File: src/rtl/pipe_hazard_ctrl.sv
// Hazard controller for an N-stage in-order pipeline.
// Stage 0 is IF, stage 1 is ID, stage 2 is EX and so on.
// This block owns every stall, flush, forwarding-select and halt-drain
// decision, and keeps a saturating count of stalled cycles.
module pipe_hazard_ctrl #(
    parameter int STAGES      = 5,
    parameter int FLUSH_DEPTH = 2,
    parameter int LOAD_LAT    = 1,
    parameter int REG_AW      = 5,
    parameter int CNT_W       = 16
) (
    input  logic              clk,
    input  logic              rst,
    input  logic              id_valid,
    input  logic [REG_AW-1:0] id_rs1,
    input  logic [REG_AW-1:0] id_rs2,
    input  logic              id_use_rs1,
    input  logic              id_use_rs2,
    input  logic              id_halt,
    input  logic              ex_valid,
    input  logic [REG_AW-1:0] ex_rd,
    input  logic              ex_reg_write,
    input  logic              ex_is_load,
    input  logic              ex_branch_taken,
    input  logic              mem_valid,
    input  logic [REG_AW-1:0] mem_rd,
    input  logic              mem_reg_write,
    input  logic              wb_valid,
    input  logic [REG_AW-1:0] wb_rd,
    input  logic              wb_reg_write,
    input  logic              restart,
    output logic [STAGES-1:0] stall,
    output logic [STAGES-1:0] flush,
    output logic [1:0]        fwd_rs1,
    output logic [1:0]        fwd_rs2,
    output logic              halted,
    output logic [CNT_W-1:0]  stall_count
);

    typedef enum logic [1:0] {
        ST_RUN    = 2'd0,
        ST_LSTALL = 2'd1,
        ST_DRAIN  = 2'd2,
        ST_HALTED = 2'd3
    } state_t;

    // Drain length is STAGES-3, which always fits in clog2(STAGES) bits.
    localparam int DRAIN_W = $clog2(STAGES);

    localparam logic [STAGES-1:0]  ALL_ONES     = {STAGES{1'b1}};
    localparam logic [STAGES-1:0]  ALL_ZEROS    = {STAGES{1'b0}};
    localparam logic [STAGES-1:0]  BRANCH_FLUSH = {{(STAGES-FLUSH_DEPTH){1'b0}}, {FLUSH_DEPTH{1'b1}}};
    localparam logic [STAGES-1:0]  HOLD_STALL   = {{(STAGES-2){1'b0}}, 2'b11};
    localparam logic [STAGES-1:0]  BUBBLE_FLUSH = {{(STAGES-3){1'b0}}, 3'b100};
    localparam logic [DRAIN_W-1:0] DRAIN_INIT   = DRAIN_W'(STAGES - 3);
    localparam logic [DRAIN_W-1:0] DRAIN_ONE    = DRAIN_W'(1);
    localparam logic [DRAIN_W-1:0] DRAIN_ZERO   = DRAIN_W'(0);
    localparam logic [2:0]         BUB_INIT     = 3'(LOAD_LAT - 1);
    localparam logic [2:0]         BUB_ONE      = 3'd1;
    localparam logic [2:0]         BUB_ZERO     = 3'd0;
    localparam logic [REG_AW-1:0]  REG_ZERO     = {REG_AW{1'b0}};
    localparam logic [CNT_W-1:0]   CNT_MAX      = {CNT_W{1'b1}};
    localparam logic [CNT_W-1:0]   CNT_ONE      = {{(CNT_W-1){1'b0}}, 1'b1};
    localparam logic [CNT_W-1:0]   CNT_ZERO     = {CNT_W{1'b0}};

    state_t             state_r;
    state_t             state_nxt_s;
    logic [2:0]         bub_cnt_r;
    logic [2:0]         bub_nxt_s;
    logic [DRAIN_W-1:0] drain_cnt_r;
    logic [DRAIN_W-1:0] drain_nxt_s;
    logic               halted_r;
    logic [CNT_W-1:0]   stall_count_r;
    logic [STAGES-1:0]  stall_s;
    logic [STAGES-1:0]  flush_s;
    logic [1:0]         fwd_rs1_s;
    logic [1:0]         fwd_rs2_s;
    logic               load_use_s;

    // Bypass source for one operand: MEM beats WB, x0 is never bypassed.
    function automatic logic [1:0] fwd_sel(
        input logic [REG_AW-1:0] src,
        input logic              m_en,
        input logic [REG_AW-1:0] m_rd,
        input logic              w_en,
        input logic [REG_AW-1:0] w_rd
    );
        logic [1:0] sel;
        if (m_en && (m_rd != REG_ZERO) && (m_rd == src)) begin
            sel = 2'd1;
        end else if (w_en && (w_rd != REG_ZERO) && (w_rd == src)) begin
            sel = 2'd2;
        end else begin
            sel = 2'd0;
        end
        return sel;
    endfunction

    // Load-use detection: EX load feeding a register ID is about to read.
    always_comb begin
        load_use_s = id_valid && ex_valid && ex_is_load && ex_reg_write &&
                     (ex_rd != REG_ZERO) &&
                     ((id_use_rs1 && (id_rs1 == ex_rd)) ||
                      (id_use_rs2 && (id_rs2 == ex_rd)));
    end

    // Stall/flush/forward decisions and next-state selection.
    always_comb begin
        stall_s     = ALL_ZEROS;
        flush_s     = ALL_ZEROS;
        fwd_rs1_s   = 2'd0;
        fwd_rs2_s   = 2'd0;
        state_nxt_s = state_r;
        bub_nxt_s   = bub_cnt_r;
        drain_nxt_s = drain_cnt_r;
        if (!rst) begin
            flush_s = ALL_ONES;
        end else begin
            fwd_rs1_s = fwd_sel(id_rs1, mem_valid && mem_reg_write, mem_rd,
                                wb_valid && wb_reg_write, wb_rd);
            fwd_rs2_s = fwd_sel(id_rs2, mem_valid && mem_reg_write, mem_rd,
                                wb_valid && wb_reg_write, wb_rd);
            if ((state_r != ST_HALTED) && ex_branch_taken) begin
                // A taken branch squashes the younger stages and cancels any
                // pending bubble or drain, since those were wrong-path.
                flush_s     = BRANCH_FLUSH;
                state_nxt_s = ST_RUN;
                bub_nxt_s   = BUB_ZERO;
                drain_nxt_s = DRAIN_ZERO;
            end else begin
                case (state_r)
                    ST_RUN: begin
                        if (load_use_s) begin
                            stall_s = HOLD_STALL;
                            flush_s = BUBBLE_FLUSH;
                            if (LOAD_LAT > 1) begin
                                state_nxt_s = ST_LSTALL;
                                bub_nxt_s   = BUB_INIT;
                            end else begin
                                state_nxt_s = ST_RUN;
                            end
                        end else if (id_valid && id_halt) begin
                            stall_s     = HOLD_STALL;
                            flush_s     = BUBBLE_FLUSH;
                            state_nxt_s = ST_DRAIN;
                            drain_nxt_s = DRAIN_INIT;
                        end else begin
                            state_nxt_s = ST_RUN;
                        end
                    end
                    ST_LSTALL: begin
                        stall_s   = HOLD_STALL;
                        flush_s   = BUBBLE_FLUSH;
                        bub_nxt_s = bub_cnt_r - BUB_ONE;
                        if (bub_cnt_r <= BUB_ONE) begin
                            state_nxt_s = ST_RUN;
                            bub_nxt_s   = BUB_ZERO;
                        end else begin
                            state_nxt_s = ST_LSTALL;
                        end
                    end
                    ST_DRAIN: begin
                        stall_s = HOLD_STALL;
                        flush_s = BUBBLE_FLUSH;
                        // The halt reaches HALTED as the count steps to zero,
                        // giving exactly STAGES-3 drain cycles.
                        if (drain_cnt_r <= DRAIN_ONE) begin
                            state_nxt_s = ST_HALTED;
                            drain_nxt_s = DRAIN_ZERO;
                        end else begin
                            state_nxt_s = ST_DRAIN;
                            drain_nxt_s = drain_cnt_r - DRAIN_ONE;
                        end
                    end
                    ST_HALTED: begin
                        stall_s = ALL_ONES;
                        if (restart) begin
                            state_nxt_s = ST_RUN;
                        end else begin
                            state_nxt_s = ST_HALTED;
                        end
                    end
                    default: begin
                        stall_s     = ALL_ZEROS;
                        flush_s     = ALL_ONES;
                        state_nxt_s = ST_RUN;
                        bub_nxt_s   = BUB_ZERO;
                        drain_nxt_s = DRAIN_ZERO;
                    end
                endcase
            end
        end
    end

    // State, counters, halted flag and the saturating stall counter.
    always_ff @(posedge clk) begin
        if (!rst) begin
            state_r       <= ST_RUN;
            bub_cnt_r     <= BUB_ZERO;
            drain_cnt_r   <= DRAIN_ZERO;
            halted_r      <= 1'b0;
            stall_count_r <= CNT_ZERO;
        end else begin
            state_r     <= state_nxt_s;
            bub_cnt_r   <= bub_nxt_s;
            drain_cnt_r <= drain_nxt_s;
            halted_r    <= (state_nxt_s == ST_HALTED);
            if ((|stall_s) && (state_r != ST_HALTED) && (stall_count_r != CNT_MAX)) begin
                stall_count_r <= stall_count_r + CNT_ONE;
            end else begin
                stall_count_r <= stall_count_r;
            end
        end
    end

    assign stall       = stall_s;
    assign flush       = flush_s;
    assign fwd_rs1     = fwd_rs1_s;
    assign fwd_rs2     = fwd_rs2_s;
    assign halted      = halted_r;
    assign stall_count = stall_count_r;

endmodule
File: config.mk
export PLATFORM = ihp-sg13g2
export DESIGN_NAME = pipe_hazard_ctrl
export DESIGN_NICKNAME = d
export VERILOG_FILES = /design/src/rtl/pipe_hazard_ctrl.sv
export SDC_FILE = /design/constraint.sdc
export NUM_CORES = 1
export LEC_CHECK = 0
export BUFFER_PORTS_ARGS = -buffer_cell sg13g2_buf_2
export CORE_AREA = 22 22 129 132
export CTS_CLUSTER_DIAMETER = 40
export DETAILED_ROUTE_END_ITERATION = 10
export DIE_AREA = 0 0 151 154
export HOLD_SLACK_MARGIN = 0.05
export SYNTH_ARGS = -nofsm -noshare
export SYNTH_HDL_FRONTEND = slang
export SYNTH_SLANG_ARGS = --single-unit
File: constraint.sdc
create_clock -name clk -period 2.4 [get_ports clk]
set_clock_uncertainty 0.2 [all_clocks]
set_input_delay 0.12 -clock clk [delete_from_list [all_inputs] [get_ports clk]]
set_output_delay 0.12 -clock clk [all_outputs]
set_load 0.02 [all_outputs]
[After elaboration in Yosys (flattened, before gate mapping)]
Cells that the tools add are included.
Cells by class
  $add $sub $neg: 3
  order comparisons: 2
  equal/unequal tests: 14
  muxes and demuxes: 29
  bitwise operators: 1
  reductions and logical operators: 29
Operators by type and width (count)
  $eq 5x5->1: 6
  $mux 2: 13
  $mux 3: 7
  $logic_and 1x1->1: 19
  $add 16x1->16 const B: 1
  $ne 16x16->1 const B: 1
  $mux 5: 3
  $pmux 5 s3: 1
  $reduce_bool 5->1: 3
  $pmux 3 s2: 2
  $pmux 2 s4: 1
  $eq 2x2->1 const B: 3
  $le 3x1->1 const B: 2
  $ne 2x2->1 const B: 3
  $sub 3x1->3 const B: 2
  $reduce_or 5->1: 1
  $reduce_or 2->1: 2
  $reduce_and 3->1: 1
  $eq 2x1->1 const B: 1
  $logic_not 2->1: 1
  $mux 1: 2
  $reduce_bool 2->1: 1
  $logic_or 1x1->1: 1
  $not 1->1: 1
Storage, ports and cells
  flip-flop bits (word level): 25
  input port bits: 40
  output and inout bits: 31
  word-level logic and storage cells: 83

[Logic depth before layout (Yosys ltp)]
Gate-level depths: netlist of run 1.
  word-level depth: 12
  depth in mapped cells: 9

[Worst setup path after synthesis of run 1]
Ideal clock, no wire load.
  path type: input -> output
  start: input port ex_rd[0]
  end: output port stall[1]
  arrival: 1.165 ns
  setup slack: 0.915 ns
  stages: 9
  buffers on the path: 3
  cell sequence: xor2_1 nor4_2 a22oi_1 o21ai_1 buf_2 buf_2 inv_1 nor2_1 buf_1
On the way
  word-level cells in the longest chain between the ends: 8
  elaborated cells on any way between the ends: 12
  those cells by class: 2 x eq/ne; 4 x mux; 6 x reduce/logical
Ends and longest elaborated chain
  from (decl): line 21  | input logic [REG_AW-1:0] ex_rd,
  $eq 5x5->1 (on tied branches): line 103, 104
  $logic_and 1x1->1 (on tied branches): line 103, 104
  $logic_or 1x1->1: line 103  | ((id_use_rs1 && (id_rs1 == ex_rd)) ||
  $logic_and 1x1->1 *: line 102  | (ex_rd != REG_ZERO) &&
  $mux 2 *: line 133  | if (load_use_s) begin
  $pmux 5 s3 *: line 131  | case (state_r)
  $mux 5 *: line 123  | if ((state_r != ST_HALTED) && ex_branch_taken) begin
  $mux 5 *: line 116  | if (!rst) begin
  to (decl): line 32  | output logic [STAGES-1:0] stall,
Mark *: on every way between the ends. The rest lies on a longest branch, timed or not.

[Final worst setup path of run 1]
  start: input port ex_branch_taken
  end: register stall_count_r[7], in the netlist stall_count[7]
On the way
  word-level cells in the longest chain between the ends: 6
Ends and longest elaborated chain
  from (decl): line 24  | input logic ex_branch_taken,
  $logic_and 1x1->1: line 123
  $mux 5: line 123
  $mux 5: line 116
  $reduce_or 5->1: line 208  | if ((|stall_s) && (state_r != ST_HALTED) && (stall_count_r != CNT_MAX)) begin
  $logic_and 1x1->1 (2 in a row): line 208
  to (signal assigned): line 209  | stall_count_r <= stall_count_r + CNT_ONE;
  to (signal assigned): line 211  | stall_count_r <= stall_count_r;
  to (decl): line 73  | logic [CNT_W-1:0] stall_count_r;
No other way between the ends.
A chain may end at the register's enable or synchronous reset.

==> results of run 1 <==
timing repair:
item	in CTS	in global routing
gates resized for setup	0	0
setup buffers	0	0
endpoints found under the hold margin	6	0
hold buffers	2	0
power breakdown:
part	switching (mW)	total [mW]	internal, mW
Sequential	0.00187	0.567	0.565
Combinational	0.0606	0.111	0.0507
Clock	0.0922	0.173	0.0808
Total	0.155	0.851	0.696
metal layers:
layer	share of wire [%]	wire, um	up-vias
Metal5	0	0	-
Metal4	1.1	86	0
Metal3	42	3180	21
Metal2	57	4360	731
Metal1	-	-	975
synth_stat cells, types with 7 or more instances:
cell type and instances:
sg13g2_a21oi_1 14, sg13g2_xor2_1 20, sg13g2_a21o_1 7, sg13g2_xnor2_1 10
sg13g2_nor2_1 18, sg13g2_dfrbpq_1 25, sg13g2_buf_1 9, sg13g2_o21ai_1 9
sg13g2_nor3_1 13, sg13g2_inv_1 16, sg13g2_and2_1 10, sg13g2_mux2_1 8
sg13g2_nand3_1 15
sequential cells by signal (all words and copies together), names as in the netlist:
register     count
drain_cnt_r      3
stall_count     16
bub_cnt_r        3
state_r          2
halted           1
area by class of cell:
class	instances	area [um2]
clock buffer	5	72.6
tie	25	181
sequential	25	1220
inverter	16	87.1
multi-input combinational	172	1910
fill	741	7050
clock inverter	3	16.3
timing repair buffer	81	733
final timing paths:
kind                              from                          end
max                    ex_branch_taken  stall_count[7]$_SDFFE_PN0P_
min          bub_cnt_r[2]$_SDFFE_PP0P_    bub_cnt_r[2]$_SDFFE_PP0P_
max reg2reg      state_r[0]$_SDFF_PN0_  stall_count[7]$_SDFFE_PN0P_
min reg2reg  bub_cnt_r[2]$_SDFFE_PP0P_    bub_cnt_r[2]$_SDFFE_PP0P_
cell usage in the layout, fill, tap and decap left out, drive strengths merged:
master       instances
and3                 1
or2                  5
mux2                 8
dlygate4sd3          2
nor2b                3
and2                10
or4                  3
o21ai                9
a21o                 7
inv                 19
nand3b               2
xor2                20
and4                 6
nor3                15
nand2                7
a22oi                1
nand4                4
nor4                 9
nand2b               4
nor2                19
a21oi               14
dfrbpq              25
buf                 84
tiehi               25
nand3               15
xnor2               10
worst max-delay path, stage by stage:
cell and delay [ns]:
sg13g2_dlygate4sd3_1 0.36, sg13g2_buf_2 0.08, sg13g2_nand3b_1 0.28, sg13g2_buf_1 0.17, sg13g2_nor3_2 0.19, sg13g2_nand4_1 0.17
sg13g2_mux2_1 0.16
kinds of logic after synthesis:
| group | Yosys count | share of synthesized area, % |
|---|---|---|
| AO/OA/AOI/OAI | 31 | 9.23 |
| XOR/XNOR | 30 | 13.0 |
| buffers and inverters | 28 | 5.81 |
| flip-flops | 25 | 36.7 |
| multiplexers | 8 | 4.35 |
| other | 1 | 0.217 |
| AND/OR/NAND/NOR | 103 | 30.7 |
through the flow:
step | area (um2) | std cells | power [mW] | setup slack [ns]
2_1_floorplan | 3510 | 250 | 0.637 | 0.915
4_1_cts | 4230 | 327 | 0.859 | 0.731
5_1_grt | 4230 | 327 | 0.886 | 0.663
3_3_place_gp | 4110 | 317 | 0.682 | 0.631
3_5_place_dp | 4110 | 317 | 0.683 | 0.597
6_report | 4230 | 327 | 0.851 | 0.739
==> results.txt, run 1 <==
The flow ran to the end, and the final reports show no timing, DRC or antenna violations. The max-fanout violation count was 0. The routed via count divided by cell count is 5.28. The number of clock sinks seen by CTS came out at 25. The relative area change from synthesis to final layout is 26.6%. The floorplan step set the die width to 151 um.

In the finished design, the share of the clock period the worst path needs comes to 69.2%. The worst hold slack after final layout came out at 0.0987 ns. The number of hold-slack violations in the final timing report is 0. The estimated wirelength of the detail-placed design is 6.61 mm.

The detail route stage leaves a number of antenna-violating nets equal to 0. The clock network latency to the later pin of the worst-skew pair came out at 0.19 ns. The fraction of synthesized cell area taken by the top area cell type is 36.7%. The worst hold path belongs to the class reg2reg. Measured against its own limit, the worst slew margin works out to 87.7%.

The root buffer cell is sg13g2_buf_4. The count of warnings emitted by yosys is 1. The Metal4 track demand over resource came out at 0%. The first global-routing pass estimated 11.5 mm of wire. The clock-pin slew on the worst setup and hold paths came out at 0.05 ns. The initial antenna violation count was 0. The startpoint type of the worst setup path is a primary input. Pin placement for this block handled 71 I/O pins. In this run the static leakage power is 457 nW. The sequential area share after synthesis came out at 36.7%. Of all cell types, the one taking the most synthesized area is sg13g2_dfrbpq_1. The H-tree was split into 2 levels.

The overall routed net length is 7.63 mm. The Metal2 usage in global routing came out at 11.2%. The most used flip-flop cell after synthesis is sg13g2_dfrbpq_1. The share of post-route cells with drive strength above 1 came out at 25.1%. The routed design could run at a clock period as short as 1.66 ns. The clock buffer count from CTS is 5. The worst path arrival time came out at 1.54 ns. The routed wire length per instance came out at 23.3 um.

The floorplan step set the die height to 154 um. The fraction of the core area covered by cells at the end of the flow came out at 37.5%. In the post-synthesis netlist, the biggest area contributors are sg13g2_dfrbpq_1 (37%), sg13g2_xor2_1 (8.7%), sg13g2_mux2_1 (4.3%), sg13g2_xnor2_1 (4.3%), sg13g2_nand3_1 (4.1%).

Setup repair after global routing left no endpoint under its margin. The via count of the first global-routing pass is 1770. The summed instance area of the synthesized netlist is 3340 um2.

The cell count after synthesis is 226. The instance count along the most critical hold path came out at 2. The remaining routing DRC violations came out at 0.

The clock tree buffer depth came out at 2. The antenna diode count is 0. The total negative setup slack is 0 ns. Metal2 is the most crowded layer. The worst supply voltage drop on vdd came out at 2.03 mV.

The worst setup path category is in2reg. The category of the worst setup path capture point is a register. The well-tap cell count came out at 0. The first TritonRoute pass finished after 4 iterations.

The port buffer count came out at 70. The netlist uses 31 different library cells. Once the floorplan was initialized, standard cells occupied 29.6% of the core. Setup slack on the worst reg-to-reg path comes out at 0.79 ns. The tool flagged a number of max-cap violations equal to 0. For this block, the initial DRC count from the detailed router was 42. The number of placement rows is 28. The net total in the final layout is 366. TritonCTS built the clock tree. The largest fanout of any net on the critical path came out at 6. Dividing total power by cell area gives a power density of 201 nW/um2. The worst register-to-register path has a depth of 6. The setup violation total in the final timing report is 0.

Global routing finished with a remaining overflow of 0. The global placement routability congestion came out at 0.519. The synthesized area per cell is 14.8 um2.

The flip-flop and latch count after synthesis came out at 25. The final number of max-transition violations is 0. Global routing used 7.06% of the available Metal3 tracks. The number of vias after detailed routing came out at 1727.

The transition time at the pin with the least slew margin came out at 0.308 ns. The floorplan step defined a die boundary enclosing 23300 um2. Entering global routing, the biggest net connects 9 pins. The maximum frequency from static timing analysis is 602 MHz. The overall global routing resource usage is 4.46%. The required time at the endpoint of the critical path is 2.28 ns. The core region is 11300 um2.
(Power assumes the default switching activity.)
==> inputs of run 2 (changes only) <==
==> constraint.sdc (replaced) <==
create_clock -name clk -period 1.5 [get_ports clk]
set_clock_uncertainty 0.2 [all_clocks]
set_input_delay 0.075 -clock clk [delete_from_list [all_inputs] [get_ports clk]]
set_output_delay 0.075 -clock clk [all_outputs]
set_load 0.02 [all_outputs]
==> run 2 against run 1 <==
Compared with the run above: register-to-register slack lost 0.70 ns; core utilization grew 2.5 points; final cell count grew 8.9%; worst hold slack gained 0.00095 ns; sequential power grew 60%; worst setup slack lost 0.65 ns; sequential share of layout area shrank 1.8 points; cell area grew 6.6%; total power grew 64%; global-route usage grew 0.19 points.
==> results.txt, run 2 (synthesized netlist as in run 1, its figures left out) <==
The worst path arrival time came out at 1.29 ns. The worst setup path is of the reg2reg kind. The type of the worst min-delay path is reg2reg.

The worst setup path is launched from a register. The final number of max-transition violations is 0. The fraction of the core area covered by cells at the end of the flow is 40.0%. The clock tree buffer depth is 2. Across the run, the number of max-cap violations was 0. The number of clock sinks seen by CTS came out at 25.

The worst path uses 93.8% of the clock period. The antenna diode count came out at 0. The power density over the cells is 309 nW/um2. The TritonCTS clock tree is done. The largest fanout of any net on the critical path is 8.

Setup repair after global routing left no endpoint under its margin. The wire length on Metal3 came out at 3.25 mm. The overall global routing resource usage is 4.65%. The detailed-router iteration count before antenna repair came out at 4.

The setup violation total in the final timing report came out at 0. The overall routed net length came out at 8.02 mm. The maximum frequency from static timing analysis is 710 MHz. The floorplan die width came out at 151 um. The via count of the first global-routing pass is 1901. The clock reaches the later pin of the worst-skew pair after 0.20 ns.

The tightest slew margin relative to the limit is 92.4%. The remaining antenna violation count came out at 0. The smallest clock period supported by the final layout is computed as 1.41 ns.

The detailed router placed 1827 vias in this run. The height of the die is 154 um. The required time at the endpoint of the critical path is 1.38 ns. The transition time at the pin with the least slew margin is 0.191 ns. Leaving out fill and tap cells, the most frequent cells in the layout are sg13g2_buf_2 (73), sg13g2_buf_1 (31), sg13g2_dfrbpq_1 (25), sg13g2_tiehi (25), sg13g2_xor2_1 (20).

The worst setup path is captured at a register. The area enclosed by the die boundary came out at 23300 um2. The remaining routing DRC violations is 0. The core region is 11300 um2. The number of placement rows is 28. The finished layout holds 356 standard cells, fillers aside. The routed wire length per instance is 22.5 um. The global-route wire length before repair came out at 12.1 mm. The number of hold-slack violations in the final timing report came out at 0. The initial antenna violation count is 0.

The net total in the final layout is 395. Setup total negative slack on the finished layout was measured at 0 ns. 71 I/O pins were placed.

The share of post-route cells with drive strength above 1 is 25.6%. The worst supply voltage drop on vdd came out at 3.35 mV. The flip-flop count of the largest register, all copies and words added came out at 16. The overall overflow remaining after global route is 0. The number of DRC markers in iteration 0 is 53.

The count of fill cells added during filler insertion is 734. The routed via count divided by cell count came out at 5.13. The port buffer count is 70.

The leakage dissipation is 441 nW. The Metal4 routed wirelength is 116 um. Summing all non-filler instances in the final layout gives an area of 4510 um2. The setup check on the worst reg-to-reg path leaves a slack of 0.09 ns. The global placement routability congestion came out at 0.520. The well-tap cell count is 0. Leaving out fill and tap cells, the most frequent cell in the layout is sg13g2_buf_2. The flow ran to the end, and the final reports show no timing, DRC or antenna violations. The number of placed instances, taps included is 341. The cell sitting at the root of the clock tree is a sg13g2_buf_4. The max-fanout violation count is 0. The clock-pin slew on the worst setup and hold paths came out at 0.05 ns. The clock buffer count from CTS is 5. The largest net degree at the start of global routing came out at 9. The placed instance area is 4320 um2. The total routed wire length on the Metal2 layer is 4.65 mm.

The number of H-tree levels is 2. The initial core utilization is 29.6%. Once detailed placement completed, the half-perimeter wirelength came to 6.87 mm. Compared with the post-synthesis result, the final layout area differs by 35.0%.
[run 2: worst max-delay path: stages (launching register included)]
cell,delay [ns]
sg13g2_dfrbpq_1,0.23
sg13g2_nand2_1,0.10
sg13g2_buf_1,0.10
sg13g2_a21o_1,0.21
sg13g2_a21oi_1,0.09
sg13g2_dlygate4sd3_1,0.37
[run 2: path summary, 6_finish.rpt]
kind / from / end / cells after the start
worst max-delay path: state_r[0]$_SDFF_PN0_ / state_r[1]$_SDFF_PN0_ / 5
worst min-delay path: stall_count[15]$_SDFFE_PN0P_ / stall_count[15]$_SDFFE_PN0P_ / 2
worst max register to register: state_r[0]$_SDFF_PN0_ / state_r[1]$_SDFF_PN0_ / 5
worst min register to register: stall_count[15]$_SDFFE_PN0P_ / stall_count[15]$_SDFFE_PN0P_ / 2
[run 2: per-stage QoR]
step / setup WS, ns / power (mW) / hold slack [ns]
after detailed placement: 0.0330 / 1.11 / 0.0930
final: 0.0923 / 1.39 / 0.0997
after global routing: 0.00431 / 1.45 / 0.126
after global placement: 0.0469 / 1.11 / 0.0831
after CTS: 0.0375 / 1.40 / 0.107
after floorplan: 0.0562 / 1.02 / 0.0453
[run 2: final cells by class]
cell class	count	area, um2	share of cell area [%]
clock inverter	3	16.3	0.362
inverter	16	87.1	1.93
sequential	25	1220	27.2
timing repair buffer	110	998	22.1
multi-input combinational	172	1930	42.8
clock buffer	5	72.6	1.61
tie	25	181	4.02
[run 2: where the power goes]
part           internal (mW)  total, mW  switching (mW)
Combinational         0.0958      0.199           0.103
Sequential             0.903      0.905         0.00191
Clock                  0.130      0.289           0.159
Total                   1.13       1.39           0.264
[run 2: what timing repair did]
item,in CTS,in global routing
endpoints found under the hold margin,5,0
hold buffers,3,0
gates resized for setup,0,4
setup buffers,0,4
endpoints found under the setup margin,0,13
[run 2: layer usage]
metal	vias up	global-route usage (%)	share of wire (%)
Metal1	1029	-	-
Metal2	764	12.0	58
Metal3	34	7.13	41
Metal4	0	0	1.4
Metal5	-	0	0
